--- config.mk ---
export PLATFORM = ihp-sg13g2
export DESIGN_NAME = ula_multiciclo
export DESIGN_NICKNAME = d
export VERILOG_FILES = /design/src/rtl/ula_multiciclo.sv
export SDC_FILE = /design/constraint.sdc
export NUM_CORES = 1
export LEC_CHECK = 0
export BUFFER_PORTS_ARGS = -buffer_cell sg13g2_buf_2
export CAP_MARGIN = 20
export CORE_ASPECT_RATIO = 1.1
export CORE_MARGIN = 20
export CORE_UTILIZATION = 63
export DETAILED_ROUTE_END_ITERATION = 10
export GPL_ROUTABILITY_DRIVEN = 0
export PLACE_DENSITY = 0.91
export SKIP_LAST_GASP = 1
export SYNTH_ARGS = -nofsm -noshare
export SYNTH_HDL_FRONTEND = slang
export SYNTH_SLANG_ARGS = --single-unit
--- constraint.sdc ---
create_clock -name clk -period 2.4 [get_ports clk]
set_input_delay 0.48 -clock clk [delete_from_list [all_inputs] [get_ports clk]]
set_output_delay 0.48 -clock clk [all_outputs]
set_load 0.1 [all_outputs]
--- src/rtl/ula_multiciclo.sv ---
// ula_multiciclo: registered ALU with a start/busy/done handshake.
// Single-cycle ops complete on the accepting edge. MUL (shift-add) and DIVU
// (restoring shift-subtract) iterate for WIDTH cycles in the ITER state.
// Z/N flags come from the registered result. C/V depend on the operation.
module ula_multiciclo #(
    parameter int WIDTH = 8,
    parameter int SHW   = $clog2(WIDTH)
) (
    input  logic             clk,
    input  logic             rst,
    input  logic             start,
    input  logic [WIDTH-1:0] scra,
    input  logic [WIDTH-1:0] scrb,
    input  logic [3:0]       ula_control,
    output logic [WIDTH-1:0] ula_result,
    output logic             flagz,
    output logic             flagn,
    output logic             flagc,
    output logic             flagv,
    output logic             busy,
    output logic             done
);

    localparam logic [3:0] OP_AND  = 4'b0000;
    localparam logic [3:0] OP_OR   = 4'b0001;
    localparam logic [3:0] OP_XOR  = 4'b0011;
    localparam logic [3:0] OP_ADD  = 4'b0010;
    localparam logic [3:0] OP_SUB  = 4'b0110;
    localparam logic [3:0] OP_SLT  = 4'b0111;
    localparam logic [3:0] OP_SLL  = 4'b0100;
    localparam logic [3:0] OP_SRL  = 4'b0101;
    localparam logic [3:0] OP_MUL  = 4'b1000;
    localparam logic [3:0] OP_DIVU = 4'b1001;

    typedef enum logic {S_IDLE, S_ITER} state_t;

    state_t           r_state, w_state_nxt;
    logic [WIDTH-1:0] r_result;
    logic             r_z, r_n, r_c, r_v, r_done;
    // r_hi: MUL partial product high half / DIVU remainder
    // r_lo: MUL multiplier (shifting out) / DIVU dividend->quotient
    logic [WIDTH-1:0] r_hi, r_lo, r_opb;
    logic             r_is_mul;
    logic [SHW-1:0]   r_cnt;

    logic             w_fire_single, w_accept_iter, w_finish, w_is_iter_op;
    logic [WIDTH:0]   w_add, w_sub;
    logic [WIDTH-1:0] w_alu_res;
    logic             w_alu_c, w_alu_v;
    logic [WIDTH:0]   w_mul_sum;
    logic [WIDTH-1:0] w_mul_hi, w_mul_lo;
    logic [WIDTH:0]   w_rem_sh;
    logic [WIDTH-1:0] w_diff, w_div_hi, w_div_lo;
    logic             w_ge;
    logic [WIDTH-1:0] w_fin_res;
    logic             w_fin_c, w_fin_v;

    assign w_add = {1'b0, scra} + {1'b0, scrb};
    assign w_sub = {1'b0, scra} + {1'b0, ~scrb} + (WIDTH+1)'(1);
    assign w_is_iter_op = (ula_control == OP_MUL) || (ula_control == OP_DIVU);

    // Single-cycle ALU result and carry/overflow from the live operands
    always_comb begin
        w_alu_res = '0;
        w_alu_c   = 1'b0;
        w_alu_v   = 1'b0;
        case (ula_control)
            OP_AND: w_alu_res = scra & scrb;
            OP_OR:  w_alu_res = scra | scrb;
            OP_XOR: w_alu_res = scra ^ scrb;
            OP_ADD: begin
                w_alu_res = w_add[WIDTH-1:0];
                w_alu_c   = w_add[WIDTH];
                w_alu_v   = (scra[WIDTH-1] == scrb[WIDTH-1]) &&
                            (w_add[WIDTH-1] != scra[WIDTH-1]);
            end
            OP_SUB: begin
                w_alu_res = w_sub[WIDTH-1:0];
                w_alu_c   = w_sub[WIDTH];
                w_alu_v   = (scra[WIDTH-1] != scrb[WIDTH-1]) &&
                            (w_sub[WIDTH-1] != scra[WIDTH-1]);
            end
            OP_SLT: w_alu_res = {{(WIDTH-1){1'b0}}, ($signed(scra) < $signed(scrb))};
            OP_SLL: w_alu_res = scra << scrb[SHW-1:0];
            OP_SRL: w_alu_res = scra >> scrb[SHW-1:0];
            default: w_alu_res = '0;
        endcase
    end

    // One iteration step: shift-add multiply and restoring divide
    always_comb begin
        w_mul_sum = {1'b0, r_hi} + (r_lo[0] ? {1'b0, r_opb} : '0);
        w_mul_hi  = w_mul_sum[WIDTH:1];
        w_mul_lo  = {w_mul_sum[0], r_lo[WIDTH-1:1]};
        w_rem_sh  = {r_hi, r_lo[WIDTH-1]};
        w_ge      = (w_rem_sh >= {1'b0, r_opb});
        w_diff    = WIDTH'(w_rem_sh - {1'b0, r_opb});
        w_div_hi  = w_ge ? w_diff : w_rem_sh[WIDTH-1:0];
        w_div_lo  = {r_lo[WIDTH-2:0], w_ge};
        // A zero divisor always "fits", so the quotient naturally ends all ones
        w_fin_res = r_is_mul ? w_mul_lo : w_div_lo;
        w_fin_c   = r_is_mul ? (|w_mul_hi) : 1'b0;
        w_fin_v   = r_is_mul ? 1'b0 : (r_opb == '0);
    end

    // FSM state register
    always_ff @(posedge clk or posedge rst) begin
        if (rst) r_state <= S_IDLE;
        else     r_state <= w_state_nxt;
    end

    // FSM next state and control strobes
    always_comb begin
        w_state_nxt   = r_state;
        w_fire_single = 1'b0;
        w_accept_iter = 1'b0;
        w_finish      = 1'b0;
        case (r_state)
            S_IDLE: if (start) begin
                if (w_is_iter_op) begin
                    w_accept_iter = 1'b1;
                    w_state_nxt   = S_ITER;
                end else begin
                    w_fire_single = 1'b1;
                end
            end
            S_ITER: if (r_cnt == SHW'(WIDTH-1)) begin
                w_finish    = 1'b1;
                w_state_nxt = S_IDLE;
            end
            default: w_state_nxt = S_IDLE;
        endcase
    end

    // Datapath: operand latch, iteration registers, result/flag registers
    always_ff @(posedge clk or posedge rst) begin
        if (rst) begin
            r_result <= '0;
            r_z      <= 1'b0;
            r_n      <= 1'b0;
            r_c      <= 1'b0;
            r_v      <= 1'b0;
            r_done   <= 1'b0;
            r_hi     <= '0;
            r_lo     <= '0;
            r_opb    <= '0;
            r_is_mul <= 1'b0;
            r_cnt    <= '0;
        end else begin
            r_done <= 1'b0;
            if (w_fire_single) begin
                r_result <= w_alu_res;
                r_z      <= (w_alu_res == '0);
                r_n      <= w_alu_res[WIDTH-1];
                r_c      <= w_alu_c;
                r_v      <= w_alu_v;
                r_done   <= 1'b1;
            end
            if (w_accept_iter) begin
                r_hi     <= '0;
                r_lo     <= scra;
                r_opb    <= scrb;
                r_is_mul <= (ula_control == OP_MUL);
                r_cnt    <= '0;
            end
            if (r_state == S_ITER) begin
                r_hi  <= r_is_mul ? w_mul_hi : w_div_hi;
                r_lo  <= r_is_mul ? w_mul_lo : w_div_lo;
                r_cnt <= r_cnt + SHW'(1);
            end
            if (w_finish) begin
                r_result <= w_fin_res;
                r_z      <= (w_fin_res == '0);
                r_n      <= w_fin_res[WIDTH-1];
                r_c      <= w_fin_c;
                r_v      <= w_fin_v;
                r_done   <= 1'b1;
            end
        end
    end

    assign ula_result = r_result;
    assign flagz      = r_z;
    assign flagn      = r_n;
    assign flagc      = r_c;
    assign flagv      = r_v;
    assign done       = r_done;
    assign busy       = (r_state == S_ITER);

endmodule

==> flow_summary.toml, run 1 <==
[synth]
synth-simple-area-share_pct = 28.6
syn_area_sq_um = 8430
ys_ff_latch = 41
synthMuxAreaShare_pct = 8.38
synth_compound_area_share_pct = 21.7
ys_types = 38
synth_xor_area_share_pct = 6.37
ys_warn_count = 1
ys_seq_area_share_pct = 23.8
synth_nets = 679
synth_comb_area_leader = "simple AND/OR/NAND/NOR gates"
syn_avg_cell_area_sq_um = 12.8
syn-instance-count = 656

[placement]
hpwl_um = 16200
port_buffers = 36
placed_cells = 688
post-place-ws_ns = 0.129

[die]
core_sq_um = 12900
dieArea_sq_um = 24200
taps = 0
row_count = 31
die_x_um = 150
start_util_pct = 65.4
die_y_um = 161
pin_count = 37

[min_path]
hold_depth = 2
hp-class = "flip-flop to flip-flop"
hold_start = "r_opb[6]"
hold_end = "r_opb[6]"

[route]
wirelength_um = 20200
drcViolationCount = 0
postRouteAntennaNets = 0
num_vias = 5361
routedWlPerCell_um = 28.7
drtIter0Drc = 735
via_per_inst = 7.62
firstDrtPassIters = 5

[timing]
setup_slack_ns = 0.279
final.min_clock_period_ns = 2.12
fanout_violations = 0
worstMarginPinSlew_ns = 0.434
tns_ns = 0
fin_worst_skew_ns = 0.00544
rsz0062_at_grt = "no"
slew_viol_final = 0
slew_headroom_pct = 82.7
fmax_ghz = 0.471
setup_violations = 0
hold_viol_final = 0
min_period_over_period_pct = 88.4

[cts]
cts_tree = "built"
postCtsSetupBuffers = 0
cts_max_level = 3
cts_hold_repair.buffers = 0
clk_pin_slew_worst_paths_ns = 0.04
cts_buffers = 9
cts_sinks = 41
clk_path_buf_depth = 2
cts-root-buf = "buf_4"
clk_latency_ns = 0.24
cts-resized-gates = 0

[pwr]
power_mw = 4.35
power.density_nw_per_um2 = 507
ir_worst_vdd_mv = 19.0
leakagePower_nw = 308

[worst_setup_path]
rrSetupSlack_ns = 0.30
path_common_cell = "buf_1"
reg2reg_from = "r_hi[1]"
crit_type = "input pin to flip-flop"
crit_path_start_kind = "input pin"
rr_endpoint = "r_hi[5]"
max_stage_delay_ns = 0.26
crit_path_end_kind = "flip-flop"
cp_cell_sequence = "buf_2, buf_1, buf_1, inv_1, nand2_1, a21oi_1, a22oi_1, nand3_1, nor4_1, and4_1, nand4_1, o21ai_1"
worstRegToRegCells = 9
cp.arrival_ns = 2.22
critPathMaxFanout = 8
slowest_stage = "nor4_1"
required_ns = 2.50

[global_routing]
grt_overflow_total = 0
antenna_found_initial = 0
grt_usage_pct = 11.4
grt_pass1_vias = 4824
grt_pass1_wl_um = 31600
grt_max_degree = 9

[flow_run]
cap_viol_max_count = 0

[layout]
diodes = 0
final_cells = 704
areaGrowthSynthToFinish_pct = 1.89
nets = 722
fillerInstances = 682
drive_gt1_share_pct = 8.10

[run_status]
outcome = "completed"
report_power, final:
| group | internal [mW] | switching, mW |
|---|---|---|
| combinational | 0.890 | 1.54 |
| sequential | 1.38 | 0.231 |
| clock | 0.146 | 0.166 |
worst max-delay path, delay by kind of cell:
kind	cells	cell delay, ns
AND/OR/NAND/NOR	5	0.80
AO/OA/AOI/OAI	3	0.31
buffers and inverters	4	0.63
layer usage:
layer   global-route usage (%)  wire length, um  vias up
Metal1                       -                -     2416
Metal2                    30.0             9480     2430
Metal3                    15.1             7710      498
Metal4                    2.23             2960       17
Metal5                       0               53        -
synth_stat cells (all sizes together):
library cell	instances	area share [%]
or4	1	0.17
xor2	13	2.2
dfrbpq	41	24
nand2b	22	2.4
nor2b	21	2.3
nand3	34	3.7
mux2	22	4.8
o21ai	78	8.4
nor3	16	1.7
nor4	12	1.8
a221oi	16	2.8
xnor2	24	4.1
nand3b	4	0.60
nor2	54	4.7
and4	4	0.69
buf	67	9.5
or3	1	0.15
inv	25	1.7
mux4	8	3.6
a21o	12	1.8
nand2	65	5.6
nand4	6	0.78
a22oi	26	3.3
or2	12	1.3
and3	6	0.90
and2	17	1.8
a21oi	49	5.3
logic make-up (layout without fill, tap and decap cells):
logic type / Yosys count / after routing
simple gates: 275 / 275
xor+xnor: 37 / 37
compound gates: 181 / 181
buf+inv: 92 / 140
flops: 41 / 41
mux: 30 / 30
placed cells by master, fill, tap and decap left out, types with 2 or more instances in the layout:
cell type and instances:
or2_1 11, a21o_1 12, buf_2 38, a21oi_1 48
xor2_1 13, and3_1 6, mux2_1 21, nand3b_1 4
and4_1 4, o21ai_1 78, xnor2_1 24, nand3_1 34
nand2_1 64, dfrbpq_1 41, a22oi_1 26, nor2b_1 19
and2_1 17, nor4_1 10, nand4_1 6, buf_1 61
buf_4 9, nor3_1 16, nor2_1 54, a221oi_1 16
inv_2 2, mux4_1 8, nor2b_2 2, inv_1 30
nor4_2 2, nand2b_1 22
sequential cells by signal, summed over array words and instances, names as in the netlist:
| signal | flops |
|---|---|
| r_hi | 8 |
| r_lo | 8 |
| r_opb | 8 |
| ula_result | 8 |
| r_cnt | 3 |
| busy | 1 |
| done | 1 |
| flagc | 1 |
| flagv | 1 |
| flagz | 1 |
| r_is_mul | 1 |
area by class of cell:
cell class | count | area [sq um] | share of cell area (%)
Multi-Input combinational cell | 523 | 5480 | 63.8
Sequential cell | 41 | 2010 | 23.4
Timing Repair Buffer | 99 | 787 | 9.17
Inverter | 25 | 140 | 1.63
Clock buffer | 9 | 131 | 1.52
Clock inverter | 7 | 38.1 | 0.444
worst max-delay path by stage:
stage	depth (start not counted)	slack (ns)	start	endpoint
finish	12	0.28	scrb[0]	flagz
global route	9	0.11	r_hi[1]	r_hi[5]
CTS	9	0.36	r_hi[1]	r_hi[5]
global placement	10	0.29	scrb[1]	flagz
detailed placement	12	0.13	scrb[0]	flagz
floorplan	11	0.45	scrb[0]	flagz
metrics by stage:
stage	hold WS (ns)	cell area, sq um	util, %
after floorplan	0.283	8430	-
after global placement	0.284	8420	65.3
after detailed placement	0.299	8420	65.3
after CTS	0.312	8590	66.7
after global routing	0.337	8590	66.7
final	0.309	8590	66.7
Power figures use the tool's default switching activity.
==> inputs of run 2 (changes only) <==
ABC_AREA = 1   (was not set)
CORE_UTILIZATION = 62   (was 63)
==> flow_summary.toml, run 2 <==
[worst_setup_path]
crit_path_start_kind = "input pin"
crit_path_end_kind = "flip-flop"
critPathMaxFanout = 7
required_ns = 2.51
cp.arrival_ns = 1.91
max_stage_delay_ns = 0.17
slowest_stage = "buf_1"
crit_type = "input pin to flip-flop"
path_common_cell = "nand3_1"
cp_cell_sequence = "buf_2, buf_1, nand2_1, nand3_1, nand3_1, nand3_1, nand3_1, nand2_2, nand2_2, nand3_1, nor2b_2, nand2_2, nor2b_2, nand2_2, a21oi_2"

[die]
dieArea_sq_um = 21800
die_x_um = 143
pin_count = 37
die_y_um = 153
row_count = 29
core_sq_um = 11200
start_util_pct = 64.0
taps = 0

[cts]
cts_hold_repair.buffers = 0
clk_path_buf_depth = 2
clk_latency_ns = 0.23
cts_sinks = 41
cts-root-buf = "buf_4"
postCtsSetupBuffers = 0
cts_buffers = 9
clk_pin_slew_worst_paths_ns = 0.04
cts_tree = "built"
cts_max_level = 3
cts-resized-gates = 0

[min_path]
hp-class = "flip-flop to flip-flop"

[timing]
worstMarginPinSlew_ns = 0.379
rsz0062_at_grt = "no"
fanout_violations = 0
setup_violations = 0
min_period_over_period_pct = 75.1
slew_viol_final = 0
hold_viol_final = 0
slew_headroom_pct = 84.9
tns_ns = 0
final.min_clock_period_ns = 1.80
setup_slack_ns = 0.597
fmax_ghz = 0.555
whs_ns = 0.302
fin_worst_skew_ns = 0.00745

[synth]
synth_common_cells = "nand2_1 (140), inv_1 (72), nor2_1 (60)"
synth_nets = 662
synthTopCellsByArea = "dfrbpq_1 (28%), nand2_1 (14%), a21oi_1 (7.2%)"
syn-instance-count = 639
synth-main-ff-cell = "dfrbpq_1"
ys_ff_latch = 41
synth_top_area_cell = "dfrbpq_1"
ys_seq_area_share_pct = 28.0
syn_avg_cell_area_sq_um = 11.2
syn_area_sq_um = 7170
ys_warn_count = 1
yosysMostFrequentCell = "nand2_1"
synth_top_area_share_pct = 28.0
ys_types = 32

[global_routing]
grt_pass1_wl_um = 25300
grt_overflow_total = 0
grt_pass1_vias = 4028
grt_usage_pct = 10.1
antenna_found_initial = 0
grt_max_degree = 9

[placement]
place_area_sq_um = 7380
post-place-ws_ns = 0.398
hpwl_um = 13300
port_buffers = 36

[route]
drtIter0Drc = 405
routedWlPerCell_um = 23.3
via_per_inst = 6.65
wirelength_um = 16100
firstDrtPassIters = 4
num_vias = 4605
drcViolationCount = 0
postRouteAntennaNets = 0

[pwr]
leakagePower_nw = 261
power.density_nw_per_um2 = 514
ir_worst_vdd_mv = 8.47
power_mw = 3.88

[layout]
multi_input_area_sq_um = 4390
drive_gt1_share_pct = 13.0
layout.area.seq_sq_um = 2010
layout_commonest_cell = "nand2_1"
diodes = 0
areaGrowthSynthToFinish_pct = 5.34
design_area_sq_um = 7550
fillerInstances = 609
nets = 710
final_cell_mix = "nand2_1 (140), inv_1 (79), nor2_1 (60)"

[flow_run]
cap_viol_max_count = 0

[run_status]
outcome = "completed"
run 2: changes by cell type in the layout (fill, tap and decap cells not counted), sizes merged, moves of 14 or more:
cell   change
and2      -14
a22oi     -16
inv       +53
mux2      -21
o21ai     -32
buf       -34
nand3     +23
nand2    +103
run 2: final timing paths:
kind,startpoint,end,slack [ns],cells after the start
max,scrb[1],flagz,0.60,15
min,flagc,flagc,0.30,2
max reg2reg,r_lo[0],flagc,0.65,13
min reg2reg,flagc,flagc,0.30,2
max in group asynchronous,rst,ula_result[3],1.21,4
min in group asynchronous,rst,r_lo[0],0.63,2
run 2: cells by family (layout without fill, tap and decap cells):
kind of cell | Yosys count | in the layout | share of synthesized area, %
AND/OR/NAND/NOR | 351 | 351 | 41.0
AO/OA/AOI/OAI | 123 | 123 | 16.6
buffers and inverters | 106 | 159 | 10.7
flip-flops | 41 | 41 | 28.0
XOR/XNOR | 17 | 17 | 3.44
multiplexers | 1 | 1 | 0.253
run 2: layout make-up:
type | instances | share of cell area, %
inverters | 78 | 5.86
repair buffers | 65 | 7.11
flip-flops and latches | 41 | 26.6
multi-input cells | 492 | 58.2
clock buffers | 9 | 1.73
clock inverters | 7 | 0.505
run 2: layer usage:
| metal | vias to the layer above | GRT usage [%] | wire (um) |
|---|---|---|---|
| Metal5 | - | 0 | 6 |
| Metal4 | 2 | 0.231 | 1640 |
| Metal3 | 288 | 14.0 | 6390 |
| Metal2 | 2111 | 27.8 | 8080 |
| Metal1 | 2204 | - | - |
run 2: through the flow:
step	std cells	util, %
after CTS	692	67.4
after global routing	692	67.4
after global placement	676	65.9
final	692	67.4
after floorplan	639	-
after detailed placement	676	65.9
run 2: power breakdown:
group          internal [mW]  switching, mW
registers               1.38          0.203
clock network          0.147          0.166
logic                  0.630           1.36
run 2: worst max-delay path, delay by kind of cell:
kind / cells / cell delay, ns
simple gates: 12 / 1.11
buf+inv: 2 / 0.27
compound gates: 1 / 0.05
==> inputs of run 3 (changes only) <==
CORE_UTILIZATION = 56   (was 62)
PLACE_DENSITY = 0.87   (was 0.91)
clock period = 1.55 ns   (was 2.4 ns; I/O delays follow)
==> flow_summary.toml, run 3 (synthesized netlist as in run 2, its figures left out) <==
[die]
die_x_um = 148
pin_count = 37
dieArea_sq_um = 23500
die_y_um = 159
taps = 0
start_util_pct = 58.8
row_count = 30
core_sq_um = 12200

[route]
drtIter0Drc = 545
drcViolationCount = 0
postRouteAntennaNets = 0
routedWlPerCell_um = 22.5
num_vias = 5336
via_per_inst = 6.28
firstDrtPassIters = 4
wirelength_um = 19100

[run_status]
outcome = "finished, violations left"
violations = "negative setup slack"

[worst_setup_path]
rrSetupSlack_ns = -0.03
crit_path_start_kind = "flip-flop"
crit_type = "flip-flop to flip-flop"
rr_endpoint = "r_hi[0]"
required_ns = 1.66
critPathMaxFanout = 4
worstRegToRegCells = 17
cp.arrival_ns = 1.69
crit_path_end_kind = "flip-flop"
reg2reg_from = "r_hi[0]"

[global_routing]
grt_overflow_total = 0
grt_pass1_vias = 4620
grt_max_degree = 9
grt_pass1_wl_um = 28900
grt_usage_pct = 10.5
antenna_found_initial = 0

[timing]
slew_headroom_pct = 87.6
hold_viol_final = 0
whs_ns = 0.301
tns_ns = -0.0667
fmax_ghz = 0.634
final.min_clock_period_ns = 1.58
fin_worst_skew_ns = 0.0120
worstMarginPinSlew_ns = 0.311
setup_slack_ns = -0.0277
fanout_violations = 0
rsz0062_at_grt = "yes"
setup_violations = 4
slew_viol_final = 0
min_period_over_period_pct = 102

[layout]
layout_commonest_cell = "buf_1"
areaGrowthSynthToFinish_pct = 26.0
drive_gt1_share_pct = 17.4
final_util_pct = 74.1
final_cell_mix = "buf_1 (168), nand2_1 (128), inv_1 (76)"
diodes = 0
nets = 868

[cts]
clk_pin_slew_worst_paths_ns = 0.04
cts_sinks = 41
cts_buffers = 9
clk_path_buf_depth = 2
cts_tree = "built"
cts_max_level = 3
cts-root-buf = "buf_4"
cts_hold_repair.buffers = 0
clk_latency_ns = 0.23

[pwr]
clkPwrFrac_pct = 7.4
power.density_nw_per_um2 = 725
ir_worst_vdd_mv = 16.9
p_sw_mw = 2.92
p_sw_share_pct = 44.6
seq_power_share_pct = 37.8
comb_power_share_pct = 54.9
leakagePower_nw = 259
p_int_mw = 3.63

[min_path]
hold_start = "ula_result[1]"
hold_end = "ula_result[1]"
hold_depth = 2
hp-class = "flip-flop to flip-flop"

[placement]
hpwl_um = 15200
port_buffers = 36

[flow_run]
cap_viol_max_count = 0
## run 3: cell types whose count changed in the layout (fill, tap and decap cells not counted), moves of 9 or more
| cell | delta |
|---|---|
| nand2_1 | -12 |
| nand2_2 | +12 |
| nor2_1 | -11 |
| buf_1 | +139 |
| buf_2 | +9 |
| nor2_2 | +11 |
## run 3: through the flow
step           area [sq um]  setup slack [ns]  total power [mW]  std cells
3_5_place_dp           8500            -0.241              5.70        817
4_1_cts                8700           0.00129              6.23        837
2_1_floorplan          7170            0.0323              4.85        639
6_report               9030           -0.0277              6.55        850
3_3_place_gp           8500            -0.172              5.52        817
5_1_grt                9030            -0.162              6.94        850
## run 3: how the worst max path moves through the flow
stage / startpoint / end / slack (ns) / cells past startpoint
6_report: r_hi[0] / r_hi[0] / -0.03 / 17
5_1_grt: r_opb[1] / r_hi[0] / -0.16 / 16
4_1_cts: r_hi[0] / r_hi[7] / 0.001 / 18
3_5_place_dp: scrb[1] / flagz / -0.24 / 17
3_3_place_gp: scrb[1] / flagz / -0.17 / 17
2_1_floorplan: busy / flagz / 0.03 / 14
## run 3: per-layer routing
layer | wire, um | global-route usage, %
Metal5 | 14 | 0
Metal4 | 2410 | 0.852
Metal3 | 6890 | 13.9
Metal2 | 9810 | 29.4
## run 3: cell type report
cell class	count	area (sq um)
inverter	78	459
multi-input combinational	492	4520
clock inverter	7	38.1
fill	570	3160
timing repair buffer	223	1860
clock buffer	9	131
sequential	41	2020
## run 3: critical path: stages (launching register included)
cell and delay [ns]:
dfrbpq_2 0.20, inv_4 0.04, nand2_2 0.06, a21oi_2 0.09, a21oi_2 0.08, nand2_2 0.04
nand2_2 0.06, nand2_2 0.04, nand2_2 0.06, nand2_2 0.04, nand3_1 0.13, nand3_1 0.10
nand2_2 0.10, buf_2 0.11, and2_1 0.08, o21ai_1 0.11, nand2_1 0.08, nand2_1 0.04
## run 3: power groups by stage
stage / clock network, mW / logic [mW] / registers (mW)
CTS: 0.494 / 3.29 / 2.44
global placement: 0 / 3.09 / 2.43
finish: 0.484 / 3.59 / 2.47
global route: 0.532 / 3.89 / 2.52
detailed placement: 0 / 3.25 / 2.46
floorplan: 0 / 2.03 / 2.82
## run 3: what timing repair did
action,CTS,global route
endpoints found under the setup margin,6,15
pin swaps,2,19
resized for setup,2,50
setup buffers,4,13
